## src/rtl/sys_ctrl_rf.sv

```systemverilog
// Command front end for the register file: decodes write/read commands from
// the UART receive byte stream, strobes the register file, and forwards read
// data to the UART transmitter.
module sys_ctrl_rf #(
    parameter int unsigned          DATA_SIZE     = 8,
    parameter int unsigned          ADDRESS_WIDTH = 4,
    parameter logic [DATA_SIZE-1:0] WR_CMD        = 8'hAA,
    parameter logic [DATA_SIZE-1:0] RD_CMD        = 8'hBB,
    parameter int unsigned          RD_TIMEOUT    = 8
) (
    input  logic                     CLK,
    input  logic                     RST,
    input  logic [DATA_SIZE-1:0]     RX_P_DATA,
    input  logic                     RX_D_VLD,
    output logic [ADDRESS_WIDTH-1:0] Address,
    output logic                     WrEn,
    output logic                     RdEn,
    output logic [DATA_SIZE-1:0]     WrData,
    input  logic [DATA_SIZE-1:0]     RdData,
    input  logic                     RdData_Valid,
    output logic [DATA_SIZE-1:0]     TX_P_DATA,
    output logic                     TX_D_VLD,
    input  logic                     TX_BUSY,
    output logic                     CMD_ERR
);

    localparam int unsigned CNT_W = (RD_TIMEOUT > 1) ? $clog2(RD_TIMEOUT) : 1;

    typedef enum logic [2:0] {
        IDLE    = 3'd0,
        WR_ADDR = 3'd1,
        WR_DATA = 3'd2,
        RD_ADDR = 3'd3,
        RD_WAIT = 3'd4,
        TX_SEND = 3'd5
    } state_t;

    state_t                   state_q, state_d;
    logic [ADDRESS_WIDTH-1:0] addr_d;
    logic                     wren_d;
    logic                     rden_d;
    logic [DATA_SIZE-1:0]     wrdata_d;
    logic [DATA_SIZE-1:0]     txd_d;
    logic                     txv_d;
    logic                     err_d;
    logic [DATA_SIZE-1:0]     hold_q, hold_d;
    logic [CNT_W-1:0]         cnt_q, cnt_d;
    logic                     addr_bad;

    // Address byte is illegal when any bit above the register-file address is set
    assign addr_bad = (RX_P_DATA[DATA_SIZE-1:ADDRESS_WIDTH] != '0);

    // State, holding register, timeout counter and registered outputs
    always_ff @(posedge CLK or negedge RST) begin
        if (!RST) begin
            state_q   <= IDLE;
            hold_q    <= '0;
            cnt_q     <= '0;
            Address   <= '0;
            WrEn      <= 1'b0;
            RdEn      <= 1'b0;
            WrData    <= '0;
            TX_P_DATA <= '0;
            TX_D_VLD  <= 1'b0;
            CMD_ERR   <= 1'b0;
        end else begin
            state_q   <= state_d;
            hold_q    <= hold_d;
            cnt_q     <= cnt_d;
            Address   <= addr_d;
            WrEn      <= wren_d;
            RdEn      <= rden_d;
            WrData    <= wrdata_d;
            TX_P_DATA <= txd_d;
            TX_D_VLD  <= txv_d;
            CMD_ERR   <= err_d;
        end
    end

    // Next-state and next-output decode
    always_comb begin
        state_d  = state_q;
        hold_d   = hold_q;
        cnt_d    = cnt_q;
        addr_d   = Address;
        wren_d   = 1'b0;
        rden_d   = 1'b0;
        wrdata_d = WrData;
        txd_d    = TX_P_DATA;
        txv_d    = 1'b0;
        err_d    = 1'b0;

        case (state_q)
            IDLE: begin
                if (RX_D_VLD) begin
                    if (RX_P_DATA == WR_CMD) begin
                        state_d = WR_ADDR;
                    end else if (RX_P_DATA == RD_CMD) begin
                        state_d = RD_ADDR;
                    end else begin
                        err_d = 1'b1;
                    end
                end
            end
            WR_ADDR: begin
                if (RX_D_VLD) begin
                    if (addr_bad) begin
                        err_d   = 1'b1;
                        state_d = IDLE;
                    end else begin
                        addr_d  = RX_P_DATA[ADDRESS_WIDTH-1:0];
                        state_d = WR_DATA;
                    end
                end
            end
            WR_DATA: begin
                // Any byte here is payload, including command codes
                if (RX_D_VLD) begin
                    wrdata_d = RX_P_DATA;
                    wren_d   = 1'b1;
                    state_d  = IDLE;
                end
            end
            RD_ADDR: begin
                if (RX_D_VLD) begin
                    if (addr_bad) begin
                        err_d   = 1'b1;
                        state_d = IDLE;
                    end else begin
                        addr_d  = RX_P_DATA[ADDRESS_WIDTH-1:0];
                        rden_d  = 1'b1;
                        cnt_d   = '0;
                        state_d = RD_WAIT;
                    end
                end
            end
            RD_WAIT: begin
                err_d = RX_D_VLD;
                cnt_d = cnt_q + CNT_W'(1);
                if (RdData_Valid) begin
                    hold_d  = RdData;
                    cnt_d   = '0;
                    state_d = TX_SEND;
                end else if (cnt_q == CNT_W'(RD_TIMEOUT - 1)) begin
                    err_d   = 1'b1;
                    cnt_d   = '0;
                    state_d = IDLE;
                end
            end
            TX_SEND: begin
                err_d = RX_D_VLD;
                if (!TX_BUSY) begin
                    txd_d   = hold_q;
                    txv_d   = 1'b1;
                    state_d = IDLE;
                end
            end
            default: begin
                state_d = IDLE;
            end
        endcase
    end

endmodule

```

## config.mk

```make
export PLATFORM = asap7
export DESIGN_NAME = sys_ctrl_rf
export DESIGN_NICKNAME = d
export VERILOG_FILES = /design/src/rtl/sys_ctrl_rf.sv
export SDC_FILE = /design/constraint.sdc
export NUM_CORES = 1
export LEC_CHECK = 0
export BUFFER_PORTS_ARGS = -buffer_cell BUFx2_ASAP7_75t_R
export CORE_UTILIZATION = 45
export CORNER = BC
export DETAILED_ROUTE_END_ITERATION = 10
export HOLD_SLACK_MARGIN = 8.0
export PLACE_DENSITY = 0.69
export SETUP_SLACK_MARGIN = 5.0
export SYNTH_ARGS = -nofsm -noshare
export SYNTH_HDL_FRONTEND = slang
export SYNTH_SLANG_ARGS = --single-unit
```

## constraint.sdc

```tcl
# times in ps, capacitances in fF
create_clock -name CLK -period 202 [get_ports CLK]
set_clock_uncertainty 15 [all_clocks]
set_input_delay 40.4 -clock CLK [delete_from_list [all_inputs] [get_ports CLK]]
set_output_delay 40.4 -clock CLK [all_outputs]
set_load 1 [all_outputs]
```

After elaboration in Yosys (flattened, before gate mapping)
Cells that the tools add are included.

storage, ports and cells
  word-level logic and storage cells = 71
  bits in registers = 38
  output and inout port bits = 24

cells by class
  mux-type cells = 32
  add/subtract/negate cells = 1
  eq/ne operators = 16
  bitwise gates (word level) = 2
  reductions and logical operators = 10

operators with widths
  kind                   count
  $mux W3                14
  $pmux W3 S6            1
  $eq A8 B8 Y1 const B   2
  $mux W1                14
  $ne A2 B2 Y1 const B   6
  $eq A3 B3 Y1 const B   3
  $reduce_and A7 Y1      1
  $eq A3 B2 Y1 const B   2
  $ne A3 B3 Y1 const B   2
  $pmux W3 S2            1
  $reduce_and A2 Y1      3
  $reduce_and A3 Y1      2
  $pmux W1 S4            1
  $reduce_bool A4 Y1     1
  $add A3 B1 Y3 const B  1
  $eq A3 B1 Y1 const B   1
  $logic_not A3 Y1       1
  $mux W2                1
  $not A1 Y1             2
  $reduce_bool A2 Y1     1
  $reduce_or A2 Y1       1

Longest topological paths before layout
  depth in word-level cells = 5
  depth in mapped cells = 7
  gate-level depth less buffers = 4

Least setup slack after synthesis
No wires, ideal clock.

  path type = register -> register
  from = register state_q[2]
  to = register cnt_q[1]
  path slack = 21.5 ps
  clock period less this slack = 180.5 ps
  setup time = 5.2 ps
  data required time = 181.8 ps
  arrival time = 160.3 ps
  cell stages (with the launch flop) = 7
  cells stage by stage = DFFASRHQNx1 BUFx4f INVx2 BUFx6f OR5x2 AND5x1 AO21x2

between the ends
  word-level cells in the longest chain between the ends = 3

ends and longest elaborated chain
  element                                                              RTL line  text
  start, declared                                                      38        state_t state_q, state_d;
  start signal, assigned                                               67        state_q <= state_d;
  $eq A3 B2 Y1 or $eq A3 B3 Y1 (tied branches)                         93        case (state_q)
  $ne A2 B2 Y1 (no source line) or $reduce_bool A2 Y1 (tied branches)  -
  $reduce_and A3 Y1 (no source line)                                   -
  end signal, assigned                                                 69        cnt_q <= cnt_d;
  end, declared                                                        47        logic [CNT_W-1:0] cnt_q, cnt_d;

Several ways; a longest one is shown, not always the timed one.
A chain may end at the register's enable or synchronous reset.

Worst setup path after layout
  from = register state_q[0]
  to = register hold_q[6]

between the ends
  word-level cells in the longest chain between the ends = 2

ends and longest elaborated chain
  element                             RTL line  text
  $eq A3 B3 Y1                        93
  $reduce_and A2 Y1 (no source line)  -
  end signal, assigned                68        hold_q <= hold_d;
  end, declared                       46        logic [DATA_SIZE-1:0] hold_q, hold_d;

Every way passes these cells.

==> metrics.sh <==
RUN_STATUS='complete, no violations'
DRC=0
PIN_COUNT=45
MAX_CLOCK_FREQ_MHz=5240
ANTENNA_CELLS_INSERTED=0
MIN_PATH_TYPE='input pin to register'
CRIT_PATH_MAX_INCR_DELAY_PS=67
CORE_AREA_UM2=58.0
DRT_PRE_ANTENNA_ITERS=2
POST_SYNTH.CELL_AREA_AVG_UM2=0.144
TIMING.FINAL.HOLD_VIOLATIONS=0
LEAKAGEPOWER_nW=17.8
WORST_SLACK_PS=11.1
FINALWEIGHTEDCONGESTION=0.508
USE_M4_PCT=2.24
PEAK_SUPPLY_DROP_mV=4.68
WORSTPATHCELLLIST='AND2x2 -> AND3x1 -> BUFx3 -> NOR2x1 -> AO21x1'
M2_USAGE_IN_GLOBAL_ROUTING_PCT=13.8
CELLS_RESIZED_BY_POST_CTS_REPAIR=0
SYNTH_TOP_CELL_AREA_SHARE_PCT=53.4
WORSTMARGINPINSLEW_PS=138
GRT_REMAINING_OVERFLOW=0
PIN_COUNT_OF_THE_BIGGEST_NET_ENTERING_GLOBAL_ROUTING=39
CTSROOTBUFFERMASTER='BUFx2_ASAP7_75t_R'
CHIPWIDTH_UM=9.74
DRIVE_ABOVE_1_SHARE_PCT=37.2
SYNTH.CELL_AREA_UM2=27.0
HPWLAFTERDP_UM=356
POST_SYNTH_NUM_CELL_TYPES=29
YS_DOMINANT_REG_CELL='DFFASRHQNx1_ASAP7_75t_R'
WORST-PATH-BUF-INV=1
SYNTH_TOP_CELLS_BY_COUNT='DFFASRHQNx1_ASAP7_75t_R (38), INVx1_ASAP7_75t_R (33), AO21x1_ASAP7_75t_R (19), NAND2x1_ASAP7_75t_R (18), OA21x2_ASAP7_75t_R (16)'
WL_M2_UM=187
DIE-HEIGHT_UM=9.74
WORST_SETUP_HOLD_PATH_CLK_SLEW_PS=26
TIMING.SLEW.HEADROOM_PCT=57.0
POWER-PER-CELL-AREA_mW_PER_MM2=26400
STARTPOINT_OF_THE_WORST_REGISTER_TO_REGISTER_PATH='state_q[0]$_DFFE_PN0P_'
CTS_POST_SETUP_BUFFERS_INSERTED=0
REQUIRED_WORST_ENDPOINT_PS=213
CRITICAL_PATH_PEAK_FANOUT=12
SYNTH.TOP_CELLS.BY_AREA='DFFASRHQNx1_ASAP7_75t_R (53%), AO21x1_ASAP7_75t_R (6.2%), OA21x2_ASAP7_75t_R (6.1%)'
ASYNC_RESET_FF_SHARE_PCT=100
CRIT_PATH_LAUNCH_TYPE='register'
CTS_BUFFERS=5
CTS_TREE='done'
POSTROUTEANTENNANETS=0
GR-MAX-USAGE-LAYER='M2'
N_FILL_CELL=318
SYN_INST=187
FINALCOREUTILIZATION_PCT=61.5
NUM-NETS-FINAL=316
DETAIL_ROUTE.VIAS_PER_CELL=5.70
START_UTIL_PCT=46.6
MIN_DELAY_STARTPOINT='RdData[1]'
FIN_HOLD_WS_PS=10.6
ROWS=28
AVERAGE_WIRE_PER_CELL_IN_THE_ROUTED_DESIGN_UM=1.41
ARRIVAL_PS=202
COUNT_LEADER_SYNTH='DFFASRHQNx1_ASAP7_75t_R'
AREA_GROWTH_PCT=32.2
MIN_PERIOD_PS=191
WL_UM=495
MASTER_OF_THE_SLOWEST_INSTANCE_ON_THE_CRITICAL_PATH='DFFASRHQNx1_ASAP7_75t_R'
LAYOUT_WORST_PATH_CYCLE_SHARE_PCT=94.5
CLOCKBUFFERDEPTH=2
FINALSETUPTNS_PS=0
FP.DIEAREA_UM2=94.9
SETUP_VIOL=0
REG2REG_SETUP_SLACK_PS=11
CELL_TYPE_WITH_THE_LARGEST_TOTAL_AREA_AFTER_SYNTHESIS='DFFASRHQNx1_ASAP7_75t_R'
USE_M3_PCT=13.5
PLACEMENT.SETUP.WORST_SLACK_PS=4.37
CLK-INSERTION-DELAY-LATE_PS=38
SLEW_VIOLATIONS=0
M4ROUTEDLENGTH_UM=35
GRT.TOTAL_USAGE_PCT=6.65
FIN_TOTAL_PWR_mW=0.942
YOSYSWARNINGCOUNT=1
SETUP.WORST_PATH.START='state_q[0]$_DFFE_PN0P_'
CRITICAL_PATH.ENDPOINT_TYPE='register'
NUMCLOCKSINKS=38
VIAS_IN_THE_FIRST_GLOBAL_ROUTE=1919
GRT_PASS1_WL_UM=819
CTS-HTREE-LEVELS=2
SYNTH.FF_LATCH_COUNT=38
VIA_COUNT=2007
PATH_CLASS='register to register'
FINAL-SEQ-AREA_UM2=14.4
PORT_BUFFERS=44
MULTI_INPUT_AREA_UM2=10.0
MAXCAPVIOLCOUNT=0
ROUTED-WL-M3_UM=244
SYNTH-SEQ-AREA-SHARE_PCT=53.4
DRT_ITER0_DRC=38
CTS_HOLD_BUF=21
TIMING.CRITICAL_PATH.MAX_DELAY_FAMILY='flip-flops'
SETUP_REPAIR_AFTER_GLOBAL_ROUTING_MISSED_ITS_MARGIN='false'
==> through the flow <==
stage,instance area [um2],cells
2_1_floorplan,28.6,224
3_3_place_gp,33.1,321
3_5_place_dp,33.1,321
4_1_cts,35.5,350
5_1_grt,35.7,352
6_report,35.7,352
==> routing by layer <==
metal / share of wire (%) / vias to the layer above
M3: 49 / 94
M6: 0 / 0
M5: 5.7 / 0
M7: 0 / -
M1: - / 777
M2: 38 / 1099
M4: 7.1 / 37
==> worst paths after layout <==
| check | to | depth (start not counted) |
|---|---|---|
| min reg2reg | TX_P_DATA[0]$_DFFE_PN0P_ | 2 |
| max in group asynchronous | TX_P_DATA[3]$_DFFE_PN0P_ | 2 |
| min in group asynchronous | cnt_q[0]$_DFFE_PN0P_ | 2 |
| max reg2reg | hold_q[6]$_DFFE_PN0P_ | 5 |
| max | hold_q[6]$_DFFE_PN0P_ | 5 |
| min | hold_q[1]$_DFFE_PN0P_ | 3 |
==> logic make-up after synthesis <==
family / Yosys count / share of synthesized area, %
AND/OR/NAND/NOR: 57 / 19.2
buffers and inverters: 45 / 9.40
other: 1 / 0.162
XOR/XNOR: 1 / 0.594
flip-flops: 38 / 53.4
AO/OA/AOI/OAI: 45 / 17.2
==> area by class of cell <==
cell class              count  share of cell area [%]
tie cells                  38                    4.66
multi-input cells         103                    28.0
clock inverters             1                   0.245
clock buffers               7                    2.17
inverters                  35                    4.37
flip-flops and latches     38                    40.4
well taps                  56                    4.58
repair buffers             74                    15.6
==> placed cells by master (no fill, tap or decap) <==
master                   synthesis  final
BUFx2_ASAP7_75t_R                1     72
DFFASRHQNx1_ASAP7_75t_R         38     38
TIEHIx1_ASAP7_75t_R              1     38
INVx1_ASAP7_75t_R               33     33
AO21x1_ASAP7_75t_R              19     19
NAND2x1_ASAP7_75t_R             18     18
OA21x2_ASAP7_75t_R              16     16
NOR2x1_ASAP7_75t_R              15     15
BUFx3_ASAP7_75t_R                6      6
AND3x1_ASAP7_75t_R               5      5
OR4x1_ASAP7_75t_R                4      4
AND4x1_ASAP7_75t_R               3      3
OR2x2_ASAP7_75t_R                3      3
OAI21x1_ASAP7_75t_R              3      3
OR3x1_ASAP7_75t_R                3      3
AND2x2_ASAP7_75t_R               3      3
INVx2_ASAP7_75t_R                2      2
AOI221x1_ASAP7_75t_R             2      2
OR5x2_ASAP7_75t_R                1      1
XOR2x2_ASAP7_75t_R               1      1
OR5x1_ASAP7_75t_R                1      1
OA211x2_ASAP7_75t_R              1      1
AND5x1_ASAP7_75t_R               1      1
AO21x2_ASAP7_75t_R               1      1
AO32x1_ASAP7_75t_R               1      1
AO221x1_ASAP7_75t_R              1      1
AOI21x1_ASAP7_75t_R              1      1
BUFx12_ASAP7_75t_R               0      1
INVx4_ASAP7_75t_R                0      1
BUFx8_ASAP7_75t_R                0      1
BUFx6f_ASAP7_75t_R               1      1
==> registers in the layout, summed over array words and instances, names as in the netlist, 3 cells and up <==
name       flops
state_q        3
hold_q         8
TX_P_DATA      8
WrData         8
Address        4
cnt_q          3
==> power by group <==
part / switching [mW] / total [mW] / leakage (nW) / internal (mW)
logic: 0.145 / 0.331 / 12.8 / 0.186
registers: 0.0676 / 0.423 / 4.30 / 0.355
clock network: 0.0959 / 0.188 / 0.663 / 0.0924
total: 0.308 / 0.942 / 17.8 / 0.633
==> worst reg2reg max path: stages (launching register included) <==
cell and delay, ps:
DFFASRHQNx1_ASAP7_75t_R 67, AND2x2_ASAP7_75t_R 32, AND3x1_ASAP7_75t_R 17, BUFx3_ASAP7_75t_R 22, NOR2x1_ASAP7_75t_R 13, AO21x1_ASAP7_75t_R 13
(Power assumes the default switching activity.)
